`src/rtl/player_volume_adjust.sv`:
```
// Audio clip player with volume stage.
// A sample-rate divider on mclk paces a fractional phase accumulator that
// walks a CLIP_LEN-entry waveform table; each sample period the selected
// entry is registered and strobed with valid, then scaled by volume
// combinationally on its way to the mixer.
module player_volume_adjust #(
    parameter int CLIP_LEN      = 64,
    parameter int FREQ_RES_BITS = 16,
    parameter int FRAC_BITS     = 8,
    parameter int VOLUME_BITS   = 8,
    parameter int SAMPLE_DIV    = 256
) (
    input  logic                     mclk,
    input  logic                     rst,
    input  logic [FREQ_RES_BITS-1:0] p_frequency,
    input  logic [VOLUME_BITS-1:0]   volume,
    input  logic signed [15:0]       data_buffer [0:CLIP_LEN-1],
    output logic signed [15:0]       player_sample,
    output logic signed [15:0]       sample_out,
    output logic                     valid
);

    localparam int IDX_BITS   = $clog2(CLIP_LEN);
    localparam int DIV_BITS   = $clog2(SAMPLE_DIV);
    localparam int PHASE_BITS = IDX_BITS + FRAC_BITS;
    localparam int PROD_BITS  = 16 + VOLUME_BITS + 1;

    localparam logic [DIV_BITS-1:0] DIV_LAST = DIV_BITS'(SAMPLE_DIV - 1);

    logic [DIV_BITS-1:0]   div_cnt;
    logic                  tick;
    logic [PHASE_BITS-1:0] phase;
    logic [PHASE_BITS-1:0] freq_inc;
    logic [IDX_BITS-1:0]   idx;

    // Phase increment: zero-extend a narrow p_frequency, drop the top bits of
    // a wide one (those bits would only add whole laps of the table).
    generate
        if (FREQ_RES_BITS >= PHASE_BITS) begin : g_inc_trunc
            assign freq_inc = p_frequency[PHASE_BITS-1:0];
        end else begin : g_inc_ext
            assign freq_inc = {{(PHASE_BITS - FREQ_RES_BITS){1'b0}}, p_frequency};
        end
    endgenerate

    assign tick = (div_cnt == DIV_LAST);
    assign idx  = phase[PHASE_BITS-1:FRAC_BITS];

    // Sample-rate divider: free-running count of mclk cycles within a sample.
    always_ff @(posedge mclk or posedge rst) begin
        if (rst) begin
            div_cnt <= '0;
        end else if (tick) begin
            div_cnt <= '0;
        end else begin
            div_cnt <= div_cnt + 1'b1;
        end
    end

    // Once per sample: latch the table entry at the current phase, then step
    // the phase. Modular overflow of phase gives seamless table wrap.
    always_ff @(posedge mclk or posedge rst) begin
        if (rst) begin
            phase         <= '0;
            player_sample <= '0;
            valid         <= 1'b0;
        end else begin
            valid <= tick;
            if (tick) begin
                player_sample <= data_buffer[idx];
                phase         <= phase + freq_inc;
            end
        end
    end

    // Volume stage: signed sample times unsigned gain, floor-divided by
    // 2^VOLUME_BITS. Gain is strictly below unity so the result fits 16 bits.
    logic signed [PROD_BITS-1:0] samp_ext;
    logic signed [PROD_BITS-1:0] vol_ext;

    assign samp_ext = {{(VOLUME_BITS + 1){player_sample[15]}}, player_sample};
    assign vol_ext  = {{17{1'b0}}, volume};

    always_comb begin
        sample_out = 16'((samp_ext * vol_ext) >>> VOLUME_BITS);
    end

endmodule

```
`config.mk`:
```
export PLATFORM = ihp-sg13g2
export DESIGN_NAME = player_volume_adjust
export DESIGN_NICKNAME = d
export VERILOG_FILES = /design/src/rtl/player_volume_adjust.sv
export SDC_FILE = /design/constraint.sdc
export NUM_CORES = 1
export LEC_CHECK = 0
export ABC_AREA = 1
export BUFFER_PORTS_ARGS = -buffer_cell sg13g2_buf_1
export CORE_AREA = 25 25 345 348
export DETAILED_ROUTE_END_ITERATION = 16
export DIE_AREA = 0 0 370 373
export GPL_ROUTABILITY_DRIVEN = 1
export PLACE_DENSITY = 0.56
export SLEW_MARGIN = 20
export SYNTH_ARGS = -nofsm -noshare
export SYNTH_HDL_FRONTEND = slang
export SYNTH_SLANG_ARGS = --single-unit
```
`constraint.sdc`:
```
create_clock -name mclk -period 7.64 [get_ports mclk]
set_clock_uncertainty 0.05 [all_clocks]
set_input_delay 0.764 -clock mclk [delete_from_list [all_inputs] [get_ports mclk]]
set_output_delay 0.764 -clock mclk [all_outputs]
set_load 0.02 [all_outputs]
```
`ihp-sg13g2_excerpts/config.mk`:
```
# Excerpt of ihp-sg13g2/config.mk
# A value set with ?= is a default, which the design's own settings replace.
export DONT_USE_CELLS += \
sg13g2_lgcp_1 \
sg13g2_sighold \
sg13g2_slgcp_1 \
sg13g2_dfrbp_2
export CORE_MARGIN ?= 17.5
export PLACE_DENSITY ?= 0.65
export MIN_ROUTING_LAYER    ?= Metal2
export MAX_ROUTING_LAYER    ?= Metal5
```
`ihp-sg13g2_excerpts/tech.lef`:
```
# Excerpt of ihp-sg13g2/lef/sg13g2_tech.lef
LAYER Metal1
  TYPE ROUTING ;
  DIRECTION HORIZONTAL ;
  PITCH 0.42 ;
  WIDTH 0.16 ;
END Metal1
LAYER Metal2
  TYPE ROUTING ;
  DIRECTION VERTICAL ;
  PITCH 0.48 ;
  WIDTH 0.20 ;
END Metal2
LAYER Metal3
  TYPE ROUTING ;
  DIRECTION HORIZONTAL ;
  PITCH 0.42 ;
  WIDTH 0.20 ;
END Metal3
LAYER Metal4
  TYPE ROUTING ;
  DIRECTION VERTICAL ;
  PITCH 0.48 ;
  WIDTH 0.20 ;
END Metal4
LAYER Metal5
  TYPE ROUTING ;
  DIRECTION HORIZONTAL ;
  PITCH 0.42 ;
  WIDTH 0.20 ;
END Metal5
# Excerpt of ihp-sg13g2/lef/sg13g2_stdcell.lef
SITE CoreSite
  CLASS CORE ;
  SIZE 0.48 BY 3.78 ;
END CoreSite
```
`ihp-sg13g2_excerpts/setRC.tcl`:
```
# Excerpt of ihp-sg13g2/setRC.tcl
# kohm/um and pF/um, for estimates until the routed wires are extracted.
set_layer_rc -layer Metal2 -resistance 2.53519E-03 -capacitance 1.69121E-04
set_layer_rc -layer Metal3 -resistance 1.54329E-03 -capacitance 1.82832E-04
set_layer_rc -layer Metal4 -resistance 6.31424E-04 -capacitance 1.66454E-04
set_layer_rc -layer Metal5 -resistance 6.84051E-04 -capacitance 8.57431E-05
set_wire_rc -signal -resistance 2.07259E-03 -capacitance 1.73072E-04
set_wire_rc -clock -resistance 2.48603E-03 -capacitance 1.44812E-04
```
`ihp-sg13g2_excerpts/cells.lib`:
```
/* Parts of the Liberty data used for synthesis and timing (excerpt, values as in the source). It
   holds, for a selection of cell families, the type with the most instances after synthesis of the
   first run. Some cells of the worst setup path after layout of the first run are included. Some of
   that path's arcs have their delay table, in full. Of an arc's conditions, only those that set its
   delay on the path are kept. The other tables are samples, cut to their first index points. Other
   cells, attributes and tables are omitted. */
/* ihp-sg13g2/lib/sg13g2_stdcell_typ_1p20V_25C.lib */
library (sg13g2_stdcell_typ_1p20V_25C) {
  delay_model : table_lookup;
  capacitive_load_unit (1,pf);
  leakage_power_unit : "1pW";
  time_unit : "1ns";
  voltage_unit : "1V";
  nom_temperature : 25;
  nom_voltage : 1.2;
  operating_conditions (sg13g2_stdcell_typ_1p20V_25C) {
    process : 1;
    temperature : 25;
    voltage : 1.2;
  }
  power_lut_template (POWER_7x7ds1) {
    variable_1 : input_transition_time;
    variable_2 : total_output_net_capacitance;
  }
  lu_table_template (TIMING_DELAY_7x7ds1) {
    variable_1 : input_net_transition;
    variable_2 : total_output_net_capacitance;
  }
  cell (sg13g2_a21oi_1) {
    area : 9.072;
    cell_leakage_power : 114.477;
    pin (Y) {
      direction : "output";
      function : "!((A1*A2)+B1)";
      internal_power () {
        related_pin : "B1";
        rise_power (POWER_7x7ds1) {
          index_1 ("0.0186, 0.0966");
          index_2 ("0.001, 0.0234");
          values ( \
            "0.00220478, 0.00264468", \
            "0.00214634, 0.00240001" \
          );
        }
      }
    }
    pin (A1) {
      direction : "input";
      capacitance : 0.00301392;
      rise_capacitance : 0.00298592;
      fall_capacitance : 0.00304192;
    }
    pin (A2) {
      direction : "input";
      capacitance : 0.00304949;
      rise_capacitance : 0.00309582;
      fall_capacitance : 0.00300316;
    }
    pin (B1) {
      direction : "input";
      capacitance : 0.00287829;
      rise_capacitance : 0.0029488;
      fall_capacitance : 0.00280779;
    }
  }
  cell (sg13g2_buf_1) {
    area : 7.2576;
    pin (X) {
      direction : "output";
      function : "A";
      timing () {
        related_pin : "A";
        timing_sense : positive_unate;
        timing_type : combinational;
        cell_rise (TIMING_DELAY_7x7ds1) {
          index_1 ("0.0186, 0.0966, 0.174, 0.3294, 0.6408, 1.263, 2.5074");
          index_2 ("0.001, 0.0234, 0.039, 0.0648, 0.108, 0.18, 0.3");
          values ( \
            "0.0497009, 0.115315, 0.158891, 0.230819, 0.350969, 0.551218, 0.884669", \
            "0.0829743, 0.149228, 0.192875, 0.26469, 0.385024, 0.585176, 0.91895", \
            "0.103788, 0.170779, 0.214343, 0.286279, 0.406452, 0.606907, 0.940268", \
            "0.132908, 0.202704, 0.246186, 0.317797, 0.437829, 0.63809, 0.971759", \
            "0.172056, 0.249008, 0.292117, 0.363637, 0.483223, 0.683356, 1.01661", \
            "0.224761, 0.315172, 0.358203, 0.429152, 0.5489, 0.747993, 1.08054", \
            "0.295565, 0.406667, 0.45348, 0.525325, 0.64542, 0.845755, 1.1786" \
          );
        }
      }
    }
    pin (A) {
      direction : "input";
      capacitance : 0.00226339;
      rise_capacitance : 0.00229273;
      fall_capacitance : 0.00223405;
    }
  }
  cell (sg13g2_inv_1) {
    area : 5.4432;
    cell_leakage_power : 63.0032;
    pin (Y) {
      direction : "output";
      function : "!(A)";
    }
    pin (A) {
      direction : "input";
      capacitance : 0.00286745;
      rise_capacitance : 0.0029192;
      fall_capacitance : 0.00281571;
    }
  }
  cell (sg13g2_nand2_1) {
    area : 7.2576;
    cell_leakage_power : 81.2456;
    pin (Y) {
      direction : "output";
      function : "!(A*B)";
      internal_power () {
        related_pin : "B";
        rise_power (POWER_7x7ds1) {
          index_1 ("0.0186, 0.0966, 0.174");
          index_2 ("0.001, 0.0234, 0.039");
          values ( \
            "0.00191815, 0.00206323, 0.00203896", \
            "0.00176814, 0.00192937, 0.00193448", \
            "0.00188254, 0.00186873, 0.00190522" \
          );
        }
      }
    }
    pin (A) {
      direction : "input";
      capacitance : 0.00288593;
      rise_capacitance : 0.00292764;
      fall_capacitance : 0.00284422;
    }
    pin (B) {
      direction : "input";
      capacitance : 0.00297812;
      rise_capacitance : 0.00309603;
      fall_capacitance : 0.0028602;
    }
  }
  cell (sg13g2_nand2_2) {
    area : 10.8864;
    pin (Y) {
      direction : "output";
      function : "!(A*B)";
      timing () {
        related_pin : "A";
        timing_sense : negative_unate;
        timing_type : combinational;
        cell_rise (TIMING_DELAY_7x7ds1) {
          index_1 ("0.0186, 0.0966, 0.174, 0.3294, 0.6408, 1.263, 2.5074");
          index_2 ("0.001, 0.0468, 0.078, 0.1296, 0.216, 0.36, 0.6");
          values ( \
            "0.0204448, 0.0866931, 0.130066, 0.201709, 0.321519, 0.521535, 0.854174", \
            "0.0389719, 0.129352, 0.17423, 0.246253, 0.366263, 0.566894, 0.898911", \
            "0.0479238, 0.162963, 0.213153, 0.287989, 0.408361, 0.608127, 0.94122", \
            "0.0586559, 0.215349, 0.278572, 0.365618, 0.493871, 0.696396, 1.0294", \
            "0.0700427, 0.290943, 0.376267, 0.490198, 0.644725, 0.866484, 1.20814", \
            "0.0791267, 0.387389, 0.510154, 0.665455, 0.870482, 1.14542, 1.53377", \
            "0.0791996, 0.503868, 0.678895, 0.90381, 1.19155, 1.56492, 2.05927" \
          );
        }
      }
    }
    pin (A) {
      direction : "input";
      capacitance : 0.00559162;
      rise_capacitance : 0.00568422;
      fall_capacitance : 0.00549903;
    }
    pin (B) {
      direction : "input";
      capacitance : 0.00571313;
      rise_capacitance : 0.00595231;
      fall_capacitance : 0.00547395;
    }
  }
  cell (sg13g2_o21ai_1) {
    area : 9.072;
    cell_leakage_power : 126.64;
    pin (Y) {
      direction : "output";
      function : "!((A1+A2)*B1)";
    }
    pin (A1) {
      direction : "input";
      capacitance : 0.00337155;
      rise_capacitance : 0.00346418;
      fall_capacitance : 0.00327892;
    }
    pin (A2) {
      direction : "input";
      capacitance : 0.0033406;
      rise_capacitance : 0.00352754;
      fall_capacitance : 0.00315366;
    }
    pin (B1) {
      direction : "input";
      capacitance : 0.00320963;
      rise_capacitance : 0.00329962;
      fall_capacitance : 0.00311964;
    }
  }
  cell (sg13g2_xor2_1) {
    area : 14.5152;
    pin (X) {
      direction : "output";
      function : "(A^B)";
      timing () {
        related_pin : "B";
        timing_sense : positive_unate;
        timing_type : combinational;
        when : "!A";
        cell_rise (TIMING_DELAY_7x7ds1) {
          index_1 ("0.0186, 0.0966, 0.174, 0.3294, 0.6408, 1.263, 2.5074");
          index_2 ("0.001, 0.0234, 0.039, 0.0648, 0.108, 0.18, 0.3");
          values ( \
            "0.0748588, 0.203347, 0.292217, 0.440351, 0.688996, 1.10486, 1.79748", \
            "0.106176, 0.236836, 0.326459, 0.474968, 0.723575, 1.1395, 1.83238", \
            "0.127468, 0.258204, 0.347816, 0.496313, 0.745252, 1.16054, 1.85355", \
            "0.158904, 0.289961, 0.379787, 0.528071, 0.776976, 1.1926, 1.8856", \
            "0.203132, 0.33678, 0.426962, 0.574869, 0.823816, 1.23898, 1.93141", \
            "0.26273, 0.40308, 0.493507, 0.641577, 0.890709, 1.30495, 1.99694", \
            "0.338786, 0.497061, 0.586137, 0.734581, 0.983348, 1.39776, 2.08997" \
          );
        }
      }
    }
    pin (A) {
      direction : "input";
      capacitance : 0.00574527;
      rise_capacitance : 0.00581365;
      fall_capacitance : 0.00567688;
    }
    pin (B) {
      direction : "input";
      capacitance : 0.00513561;
      rise_capacitance : 0.00521677;
      fall_capacitance : 0.00505445;
    }
  }
}
```
* The excerpt's cells in the synthesized netlist of the first run
** Cells by type
- a21oi_1 :: count 577, area of all instances 5234.5 µm²
- nand2_1 :: count 497, area of all instances 3607.0 µm²
- o21ai_1 :: count 359, area of all instances 3256.8 µm²
- inv_1 :: count 309, area of all instances 1681.9 µm²
- buf_1 :: count 235, area of all instances 1705.5 µm²
- xor2_1 :: count 84, area of all instances 1219.3 µm²
- nand2_2 :: count 62, area of all instances 675.0 µm²
- types not in the excerpt (24) :: count 1013, area of all instances 12734.8 µm²
- total :: count 3136, area of all instances 30114.9 µm²

* Cell delays on the worst setup path of the routed design of the first run
With extracted wires. A load is pins plus wire; the timer also models wire resistance, so a delay can differ from the table's value at that load.
** Launch
- Path kind :: input to output
- Arrival at the input port :: 0.7640 ns
** Arcs
- buf_1 :: timing arc A -> X, edges rise -> rise, wire delay to the input 0.0001 ns, input slew 0.0002 ns, fanout 8, load capacitance 0.0671 pF, cell delay 0.2272 ns
- buf_1 :: timing arc A -> X, edges rise -> rise, wire delay to the input 0.0020 ns, input slew 0.2772 ns, fanout 8, load capacitance 0.0484 pF, cell delay 0.2605 ns
- nand2_1 :: timing arc B -> Y, edges rise -> fall, wire delay to the input 0.0013 ns, input slew 0.2028 ns, fanout 2, load capacitance 0.0106 pF, cell delay 0.1325 ns
- xnor2_1 :: timing arc A -> Y, edges fall -> rise, wire delay to the input 0.0001 ns, input slew 0.0955 ns, fanout 2, load capacitance 0.0112 pF, cell delay 0.1436 ns
- xnor2_1 :: timing arc B -> Y, edges rise -> rise, wire delay to the input 0.0001 ns, input slew 0.1249 ns, fanout 3, load capacitance 0.0157 pF, cell delay 0.1784 ns
- xor2_1 :: timing arc B -> X, edges rise -> rise, wire delay to the input 0.0000 ns, input slew 0.1677 ns, fanout 2, load capacitance 0.0109 pF, cell delay 0.1837 ns
- nand2b_1 :: timing arc B -> Y, edges rise -> fall, wire delay to the input 0.0001 ns, input slew 0.1292 ns, fanout 2, load capacitance 0.0087 pF, cell delay 0.1064 ns
- nand2_2 :: timing arc A -> Y, edges fall -> rise, wire delay to the input 0.0001 ns, input slew 0.0725 ns, fanout 2, load capacitance 0.0103 pF, cell delay 0.0501 ns
- xnor2_1 :: timing arc A -> Y, edges rise -> rise, wire delay to the input 0.0001 ns, input slew 0.0410 ns, fanout 1, load capacitance 0.0073 pF, cell delay 0.1009 ns
- nand2_2 :: timing arc A -> Y, edges rise -> fall, wire delay to the input 0.0001 ns, input slew 0.1055 ns, fanout 2, load capacitance 0.0097 pF, cell delay 0.0736 ns
- nand2_2 :: timing arc A -> Y, edges fall -> rise, wire delay to the input 0.0000 ns, input slew 0.0538 ns, fanout 1, load capacitance 0.0068 pF, cell delay 0.0385 ns
- nand2_2 :: timing arc A -> Y, edges rise -> fall, wire delay to the input 0.0001 ns, input slew 0.0312 ns, fanout 3, load capacitance 0.0137 pF, cell delay 0.0599 ns
- (+5 left out)
- nand2_2 :: timing arc A -> Y, edges fall -> rise, wire delay to the input 0.0001 ns, input slew 0.1000 ns, fanout 2, load capacitance 0.0085 pF, cell delay 0.0543 ns
- nand3_1 :: timing arc A -> Y, edges rise -> fall, wire delay to the input 0.0001 ns, input slew 0.0418 ns, fanout 2, load capacitance 0.0124 pF, cell delay 0.1222 ns
- nand2_2 :: timing arc A -> Y, edges fall -> rise, wire delay to the input 0.0002 ns, input slew 0.1236 ns, fanout 2, load capacitance 0.0084 pF, cell delay 0.0581 ns
- nand3_1 :: timing arc A -> Y, edges rise -> fall, wire delay to the input 0.0001 ns, input slew 0.0454 ns, fanout 1, load capacitance 0.0091 pF, cell delay 0.1034 ns
- nand2_2 :: timing arc A -> Y, edges fall -> rise, wire delay to the input 0.0001 ns, input slew 0.0988 ns, fanout 2, load capacitance 0.0113 pF, cell delay 0.0596 ns
- nand3_1 :: timing arc A -> Y, edges rise -> fall, wire delay to the input 0.0001 ns, input slew 0.0462 ns, fanout 1, load capacitance 0.0066 pF, cell delay 0.0877 ns
- nand2_2 :: timing arc A -> Y, edges fall -> rise, wire delay to the input 0.0001 ns, input slew 0.0790 ns, fanout 2, load capacitance 0.0116 pF, cell delay 0.0543 ns
- nand3_1 :: timing arc A -> Y, edges rise -> fall, wire delay to the input 0.0002 ns, input slew 0.0431 ns, fanout 2, load capacitance 0.0085 pF, cell delay 0.0986 ns
- nand2_1 :: timing arc A -> Y, edges fall -> rise, wire delay to the input 0.0001 ns, input slew 0.0950 ns, fanout 1, load capacitance 0.0065 pF, cell delay 0.0642 ns
- nand2_2 :: timing arc A -> Y, edges rise -> fall, wire delay to the input 0.0001 ns, input slew 0.0525 ns, fanout 1, load capacitance 0.0062 pF, cell delay 0.0493 ns
- nand2_2 :: timing arc A -> Y, edges fall -> rise, wire delay to the input 0.0000 ns, input slew 0.0361 ns, fanout 1, load capacitance 0.0035 pF, cell delay 0.0285 ns
- buf_1 :: timing arc A -> X, edges rise -> rise, wire delay to the input 0.0000 ns, input slew 0.0334 ns, fanout 1, load capacitance 0.0227 pF, cell delay 0.1195 ns
** End of the path
- Data arrival time :: 3.7306 ns
- Data required time :: 6.8260 ns
- Path slack :: 3.0954 ns

==> results_dict.tcl, run 1 <==
set metrics [dict create \
    synth.yosys.seq_area_share 0.0634 \
    timing.critical_path.from_type "input port" \
    setup_tns_ns 0 \
    routed_wire_length_per_instance_um 39.4 \
    slew_violations 0 \
    setup.worst_path.end_class "output pin" \
    synth_area_sq_um 30100 \
    synth.ff_latch_count 39 \
    fanout_violations 0 \
    layout_commonest_cell "buf_1" \
    hold_path_depth 1 \
    port_buffers 1080 \
    die_x_um 370 \
    synthTopCellsByArea "a21oi_1 (17%), nand2_1 (12%), o21ai_1 (11%)" \
    final_layout_size_suffix_gt1_frac 0.0185 \
    holdCritPathClass "register to register" \
    globalRoute.totalOverflow 0 \
    slew_headroom 0.765 \
    timing.final.crit_period_ns 4.54 \
    power_density_nw_per_um2 29.2 \
    cts-root-to-sink-buffers 2 \
    critical_register_to_register_path_endpoint "player_sample[15]" \
    worstPathArrival_ns 3.73 \
    worst_r2r_startpoint "phase[10]" \
    post_synth.cell_area_avg_sq_um 9.60 \
    maximum_number_of_pins_on_one_net_before_global_route_repair 9 \
    wire_length_of_the_first_global_routing_pass_um 225000 \
    floorplan.rows 85 \
    drt-initial-drc-count 2499 \
    totalPowerFinal_mw 1.13 \
    warning_count_from_the_yosys_run 1 \
    mostFrequentLayoutCells "buf_1 (1449), a21oi_1 (577), nand2_1 (497), o21ai_1 (359), inv_1 (310)" \
    mean_number_of_vias_per_cell 6.21 \
    htree_levels 3 \
    critical-path-top-cell-by-count "nand2_2" \
    p_leak_nw 4030 \
    fmax_achieved_mhz 220 \
    setup_viol 0 \
    drt-pass1-iter-count 5 \
    syn_nets 4186 \
    hold_path_startpoint "div_cnt[0]" \
    synth_largest_type_area_fraction 0.174 \
    clock_latency_ns 0.16 \
    final_antenna_net_count 0 \
    dp_hpwl_um 154000 \
    rsz0062_at_grt "false" \
    crit_path_max_fanout 8 \
    floorplan.io_pins 1083 \
    clk_root_buffer_cell "buf_16" \
    grt_pass1_vias 26200 \
    crit_required_ns 6.83 \
    power.ir.vdd_worst_uv 2940 \
    critical_path.slowest_cell "buf_1" \
    initial_utilization 0.294 \
    full_die_area_sq_um 138000 \
    critPathLaunch "volume[1]" \
    cts_buffers 9 \
    fin_nets 5376 \
    vias 26900 \
    route.final.wire_length_um 170000 \
    gpl.final_weighted_congestion 0.744 \
    hold_buffers 0 \
    floorplan_die_height_um 373 \
    post-synth-top-area-cell "a21oi_1" \
    share_of_the_clock_period_used_by_the_worst_path 0.595 \
    r2r.worst_path.cells 19 \
    cp_slowest_stage_delay_ns 0.26 \
    outcome "completed" \
    initial_antenna_violation_count 13 \
    area_growth_syn_to_layout_pct 28.1 \
    post_cts_resized 0 \
    placed_cells_incl_taps 4315 \
    tapcell_cnt 0 \
    r2r_slack_ns 4.05 \
    slew_worst_pin_ns 0.589 \
    worst_setup_hold_path_clk_slew_ns 0.02 \
    criticalPathCategory "input port to output pin" \
    cts_tree "done" \
    ys_types 31 \
    drt_drc_violations_left 0 \
    postSynthCellCount 3136 \
    maxCapViolations 0 \
    cp_endpoint "sample_out[13]" \
    postSynth.topFlopCell "dfrbpq_1" \
    instances_no_fill 4328 \
    final_hold_viol_count 0 \
    overall_track_demand_over_capacity_in_global_routing 0.153 \
    placeableCoreArea_sq_um 103000 \
    filler_cell_count 7373 \
    tritoncts_num_sinks 39 \
    cts_post_setup_buffers_inserted 0 \
]
[through the flow]
| stage | setup slack (ns) | util | cell area (sq um) | hold WS [ns] |
|---|---|---|---|---|
| floorplan | 3.95 | - | 30100 | 0.198 |
| global placement | 3.08 | 0.372 | 38100 | 0.208 |
| detailed placement | 3.08 | 0.372 | 38100 | 0.213 |
| CTS | 3.08 | 0.376 | 38600 | 0.219 |
| global route | 2.74 | 0.376 | 38600 | 0.234 |
| finish | 3.10 | 0.376 | 38600 | 0.220 |
[worst max-delay path: cells and delay by family]
kind                      cells  cell delay (ns)
AOI/OAI and AO/OA             1             0.07
and+or+nand+nor              21             1.67
buffers and inverters         3             0.61
xor gates and xnor gates      4             0.60
[synthesized netlist by cell type, types with 7 or more instances]
cell type and instances:
nor2_1 105, xor2_1 84, o21ai_1 359, nor3_1 44, nand2b_1 66, buf_1 235, buf_8 13, buf_2 11
buf_16 7, and3_1 12, a221oi_1 96, a21o_1 104, and2_1 24, a22oi_1 13, inv_1 309, nor2b_1 83
dfrbpq_1 39, nand3_1 241, nand2_1 497, nand2_2 62, a21oi_1 577, xnor2_1 123
[per-layer routing]
layer / share of wire / vias to the layer above / wire (um) / GRT usage
Metal5: 0.0055 / - / 934 / 0.00256
Metal4: 0.074 / 66 / 12600 / 0.00855
Metal3: 0.47 / 1347 / 80000 / 0.258
Metal2: 0.45 / 12500 / 76800 / 0.354
Metal1: - / 13000 / - / -
[layout make-up]
type | count | area (sq um) | share of cell area
clock buffers | 9 | 408 | 0.0106
repair buffers | 1449 | 10500 | 0.273
diodes | 3 | 16.3 | 0.000423
inverters | 315 | 1730 | 0.0447
flip-flops and latches | 39 | 1910 | 0.0495
clock inverters | 1 | 5.44 | 0.000141
multi-input cells | 2512 | 24000 | 0.622
[where the power goes]
group          switching (mW)  internal (mW)
registers            0.000287          0.263
logic                   0.342          0.277
clock network          0.0705          0.171
total                   0.413          0.711
[worst min-delay path by stage]
stage	endpoint
floorplan	div_cnt[0]
global placement	div_cnt[1]
detailed placement	div_cnt[0]
CTS	div_cnt[0]
global route	div_cnt[1]
finish	div_cnt[0]
[cell families (layout without fill, tap and decap cells)]
kind of cell | after synthesis | count (layout) | synth area share
compound gates | 1150 | 1150 | 0.377
xor+xnor | 207 | 207 | 0.0998
flops | 39 | 39 | 0.0634
other cells | 0 | 3 | 0
buf+inv | 585 | 1774 | 0.140
simple gates | 1149 | 1149 | 0.316
mux | 6 | 6 | 0.00361
[state kept, by name (all words and copies together) (netlist names)]
register,flops
player_sample,16
valid,1
div_cnt,8
phase,14
(Power assumes the default switching activity.)
==> run 2, diff against run 1 <==
- ABC_AREA: 1 -> 0
- CORE_AREA: 25 25 345 348 -> 25 25 340 343
- DIE_AREA: 0 0 370 373 -> 0 0 365 368
- PLACE_DENSITY: 0.56 -> 0.57
- clock period: 7.64 -> 3.9 ns (I/O delays scaled with it)
==> results_dict.tcl, run 2 <==
set metrics [dict create \
    placed_cells_incl_taps 2785 \
    post_synth.cell_area_avg_sq_um 16.7 \
    post-synth-top-count-cell "mux4_1" \
    maxCapViolations 0 \
    mean_number_of_vias_per_cell 6.66 \
    placeableCoreArea_sq_um 98600 \
    cp_slowest_stage_delay_ns 0.24 \
    synth.yosys.seq_area_share 0.0691 \
    final_layout_size_suffix_gt1_frac 0.0264 \
    timing.final.crit_period_ns 3.69 \
    seq_area_sq_um 1910 \
    power_density_nw_per_um2 69.8 \
    maximum_number_of_pins_on_one_net_before_global_route_repair 9 \
    slew_headroom 0.809 \
    cts-root-to-sink-buffers 2 \
    p_leak_nw 4050 \
    r2r_slack_ns 1.32 \
    synth_area_sq_um 27700 \
    synthTopCellsByArea "mux4_1 (46%), xnor2_1 (8.8%), dfrbpq_1 (6.9%)" \
    gpl.final_weighted_congestion 0.810 \
    grt_pass1_vias 19400 \
    final_antenna_net_count 0 \
    finish.utilization 0.367 \
    outcome "completed" \
    drt-pass1-iter-count 5 \
    drt-initial-drc-count 1535 \
    full_die_area_sq_um 134000 \
    postSynth.topFlopCell "dfrbpq_1" \
    max_flop_register "player_sample" \
    crit_required_ns 3.46 \
    globalRoute.totalOverflow 0 \
    fanout_violations 0 \
    postSynthCellCount 1654 \
    crit_path_cell_trace "buf_1, buf_8, buf_1, buf_1, buf_1, nand2_1, and2_1, o21ai_1, xnor2_1, xnor2_1, xor2_1, xor2_1, a221oi_1, a21oi_1, o21ai_1, or2_1, nor2b_1, o21ai_1, and4_2, nand2b_1, xnor2_1, buf_2" \
    crit_path_max_fanout 8 \
    power.ir.vdd_worst_uv 4990 \
    tapcell_cnt 0 \
    layout_commonest_cell "buf_1" \
    critical-path-top-cell-by-count "buf_1" \
    holdCritPathClass "register to register" \
    worst_setup_hold_path_clk_slew_ns 0.02 \
    routed_wire_length_per_instance_um 56.0 \
    port_buffers 1080 \
    cts_tree "done" \
    tritoncts_num_sinks 39 \
    overall_track_demand_over_capacity_in_global_routing 0.148 \
    largest_register_ffs 16 \
    netlist_top_cells_count "mux4_1 (333), nand2_1 (212), xnor2_1 (168), buf_1 (146), o21ai_1 (140)" \
    warning_count_from_the_yosys_run 1 \
    share_of_the_clock_period_used_by_the_worst_path 0.946 \
    vias 19000 \
    dp_hpwl_um 149000 \
    floorplan.rows 83 \
    totalPowerFinal_mw 2.53 \
    wire_length_of_the_first_global_routing_pass_um 204000 \
    initial_antenna_violation_count 80 \
    clk_root_buffer_cell "buf_16" \
    floorplan_die_height_um 368 \
    filler_cell_count 6510 \
    fin_nets 3857 \
    drt_drc_violations_left 0 \
    reg_top3 "player_sample: 16 flops, phase: 14 flops, div_cnt: 8 flops" \
    setup.worst_path.end_class "output pin" \
    floorplan.io_pins 1083 \
    fmax_achieved_mhz 271 \
    worstPathArrival_ns 3.25 \
    synth_largest_type_area_fraction 0.459 \
    setup_viol 0 \
    mostFrequentLayoutCells "buf_1 (1315), mux4_1 (333), nand2_1 (212), xnor2_1 (168), o21ai_1 (140)" \
    timing.critical_path.from_type "input port" \
    initial_utilization 0.280 \
    post-synth-top-area-cell "mux4_1" \
    multi_input_logic_area_sq_um 23300 \
    cts_buffers 9 \
    clock_latency_ns 0.16 \
    syn_nets 2704 \
    critical_path.slowest_cell "and4_2" \
    instances_no_fill 2854 \
    route.final.wire_length_um 160000 \
    area_growth_syn_to_layout_pct 30.9 \
    synth.ff_latch_count 39 \
    htree_levels 3 \
    criticalPathCategory "input port to output pin" \
    final_hold_viol_count 0 \
    slew_violations 0 \
    die_x_um 365 \
    setup_tns_ns 0 \
    ys_types 35 \
    slew_worst_pin_ns 0.479 \
]
[run 2: changes by cell type after synthesis, moves of 219 or more]
| cell | before | now |
|---|---|---|
| nand3_1 | 241 | 22 |
| inv_1 | 309 | 39 |
| o21ai_1 | 359 | 140 |
| mux4_1 | 0 | 333 |
| a21oi_1 | 577 | 74 |
| nand2_1 | 497 | 212 |
[run 2: power by group]
part / switching (mW) / internal, mW
logic: 0.808 / 0.727
registers: 0 / 0.526
clock network: 0.129 / 0.335
total: 0.936 / 1.59
[run 2: worst max-delay path, delay by kind of cell]
kind,cells,cell delay [ns]
buf+inv,6,0.81
simple gates,6,0.78
xor+xnor,5,0.75
compound gates,5,0.52
[run 2: logic make-up after synthesis]
group / Yosys count / synth area share
flip-flops: 39 / 0.0691
AO/OA/AOI/OAI: 296 / 0.107
multiplexers: 357 / 0.474
XOR/XNOR: 216 / 0.113
AND/OR/NAND/NOR: 488 / 0.147
buffers and inverters: 258 / 0.0889
[run 2: area by class of cell]
cell class | count | share of cell area
sequential | 39 | 0.0528
multi-input combinational | 1357 | 0.644
inverter | 39 | 0.00586
timing repair buffer | 1361 | 0.279
clock buffer | 9 | 0.0113
antenna | 48 | 0.00722
clock inverter | 1 | 0.000150
[run 2: metrics by stage]
stage / area [sq um] / hold slack, ns / setup slack [ns]
detailed placement: 35400 / 0.220 / 0.151
finish: 36200 / 0.221 / 0.210
CTS: 35800 / 0.227 / 0.121
global placement: 35400 / 0.220 / 0.175
global route: 36200 / 0.231 / -0.0178
floorplan: 27700 / 0.205 / 0.830
[run 2: final timing paths]
path / from / depth (start not counted) / end
max: volume[4] / 22 / sample_out[13]
min: div_cnt[4] / 1 / div_cnt[4]
max reg2reg: phase[10] / 7 / player_sample[6]
min reg2reg: div_cnt[4] / 1 / div_cnt[4]
max in group asynchronous: rst / 4 / player_sample[13]
min in group asynchronous: rst / 2 / phase[8]
[run 2: routing by layer]
metal,routed length (um),track usage,part of all wire,vias to the layer above
Metal1,-,-,-,8968
Metal2,73200,0.311,0.46,9147
Metal3,75500,0.249,0.47,800
Metal4,9560,0.0307,0.060,79
Metal5,1500,0.00813,0.0094,-
[run 2: timing repair]
action	4_1_cts	5_1_grt
setup buffers	0	11
gates resized for setup	0	13
endpoints found under the setup margin	0	6
hold buffers	0	0
==> run 3, diff against run 2 <==
- RECOVER_POWER: default -> 100
==> results_dict.tcl, run 3 (same netlist as run 2, synthesis figures left out) <==
set metrics [dict create \
    outcome "completed" \
    crit_path_max_fanout 8 \
    area_growth_syn_to_layout_pct 30.8 \
    hold_buffers 0 \
    fmax_achieved_mhz 273 \
    slew_headroom 0.813 \
    overall_track_demand_over_capacity_in_global_routing 0.148 \
    routed_wire_length_per_instance_um 56.0 \
    floorplan_die_height_um 368 \
    timing.critical_path.from_type "input port" \
    setup.worst_path.end_class "output pin" \
    worst_setup_hold_path_clk_slew_ns 0.02 \
    worstPathArrival_ns 3.23 \
    floorplan.io_pins 1083 \
    drt-pass1-iter-count 5 \
    fin_hold_ws_ns 0.221 \
    clk_root_buffer_cell "buf_16" \
    final_layout_size_suffix_gt1_frac 0.0242 \
    slew_worst_pin_ns 0.470 \
    tapcell_cnt 0 \
    largest_register_ffs 16 \
    wire_length_of_the_first_global_routing_pass_um 204000 \
    metal2_length_um 72800 \
    route.final.wire_length_um 160000 \
    placed_cells_incl_taps 2785 \
    final_hold_viol_count 0 \
    share_of_the_clock_period_used_by_the_worst_path 0.941 \
    instances_no_fill 2854 \
    setup_viol 0 \
    gpl.final_weighted_congestion 0.810 \
    slew_violations 0 \
    switching_share 0.370 \
    full_die_area_sq_um 134000 \
    mean_number_of_vias_per_cell 6.66 \
    seq_power_share 0.209 \
    crit_required_ns 3.46 \
    floorplan.rows 83 \
    route.metal3.wl_um 75500 \
    fanout_violations 0 \
    mostFrequentLayoutCells "buf_1 (1320), mux4_1 (333), nand2_1 (212), xnor2_1 (168), o21ai_1 (140)" \
    cts_tree "done" \
    totalPowerFinal_mw 2.52 \
    maximum_number_of_pins_on_one_net_before_global_route_repair 9 \
    cts_buffers 9 \
    clockPowerShare 0.185 \
    timing.final.crit_period_ns 3.67 \
    tritoncts_num_sinks 39 \
    globalRoute.totalOverflow 0 \
    die_x_um 365 \
    max_flop_register "player_sample" \
    placeableCoreArea_sq_um 98600 \
    port_buffers 1080 \
    cts-root-to-sink-buffers 2 \
    grt_pass1_vias 19400 \
    vias 19000 \
    internal_power_mw 1.58 \
    holdCritPathClass "register to register" \
    maxCapViolations 0 \
    power_density_nw_per_um2 69.7 \
    drt-initial-drc-count 1444 \
    reg_top3 "player_sample: 16 flops, phase: 14 flops, div_cnt: 8 flops" \
    layout_commonest_cell "buf_1" \
    htree_levels 3 \
    initial_antenna_violation_count 80 \
    fin_nets 3857 \
    p_switching_mw 0.934 \
    finish.utilization 0.367 \
    pre_cts_ws_ns 0.151 \
    metal4_wirelength_um 10100 \
    p_leak_nw 4050 \
    clock_latency_ns 0.16 \
    comb_power_share 0.606 \
    timing.final.ws_setup_ns 0.230 \
    drt_drc_violations_left 0 \
    power.ir.vdd_worst_uv 4980 \
    criticalPathCategory "input port to output pin" \
    initial_utilization 0.280 \
    final_antenna_net_count 0 \
    dp_hpwl_um 149000 \
]
run 3: cell count changes in the layout (fill, tap and decap cells not counted):
cell      delta
buf_1        +5
buf_2        -4
dfrbpq_1     +1
dfrbpq_2     -1
buf_4        -1
run 3: area by class of cell:
type	count	area, sq um
diodes	48	261
clock buffers	9	408
clock inverters	1	5.44
fillers	6510	62500
inverters	39	212
multi-input cells	1357	23300
flip-flops and latches	39	1910
repair buffers	1361	10100
run 3: worst max-delay path: stages:
cell      delay [ns]
buf_1           0.12
buf_8           0.12
buf_1           0.11
buf_1           0.15
buf_1           0.17
nand2_1         0.12
and2_1          0.11
o21ai_1         0.17
xnor2_1         0.14
xnor2_1         0.16
xor2_1          0.18
xor2_1          0.16
a221oi_1        0.11
a21oi_1         0.09
o21ai_1         0.08
or2_1           0.14
nor2b_1         0.08
o21ai_1         0.07
and4_2          0.24
nand2b_1        0.09
xnor2_1         0.11
buf_2           0.13
run 3: through the flow:
step	setup TNS [ns]	area [sq um]
floorplan	0	27700
global placement	0	35400
detailed placement	0	35400
CTS	0	35800
global route	-0.0272	36200
finish	0	36200
run 3: worst paths after layout:
| check | endpoint | from | cells after the start | slack, ns |
|---|---|---|---|---|
| worst min register to register | div_cnt[4] | div_cnt[4] | 1 | 0.22 |
| max in group asynchronous | player_sample[13] | rst | 4 | 2.74 |
| worst max-delay path | sample_out[13] | volume[4] | 22 | 0.23 |
| worst min-delay path | div_cnt[4] | div_cnt[4] | 1 | 0.22 |
| min in group asynchronous | phase[8] | rst | 2 | 0.49 |
| worst max register to register | player_sample[6] | phase[10] | 7 | 1.16 |
run 3: metal layers:
metal / vias up / share of wire / GRT usage
Metal1: 8973 / - / -
Metal2: 9136 / 0.46 / 0.311
Metal3: 831 / 0.47 / 0.249
Metal4: 73 / 0.063 / 0.0307
Metal5: - / 0.0089 / 0.00813
run 3: power by group through the flow:
stage / combinational [mW] / sequential [mW] / clock, mW
after global placement: 1.48 / 0.530 / 0
after detailed placement: 1.50 / 0.530 / 0
after floorplan: 0.949 / 0.530 / 0
after CTS: 1.50 / 0.526 / 0.472
after global routing: 1.67 / 0.526 / 0.485
final: 1.53 / 0.526 / 0.468
run 3: timing repair:
item	in CTS	in global routing
setup buffers	0	11
setup endpoints to repair	0	6
gates resized for setup	0	13
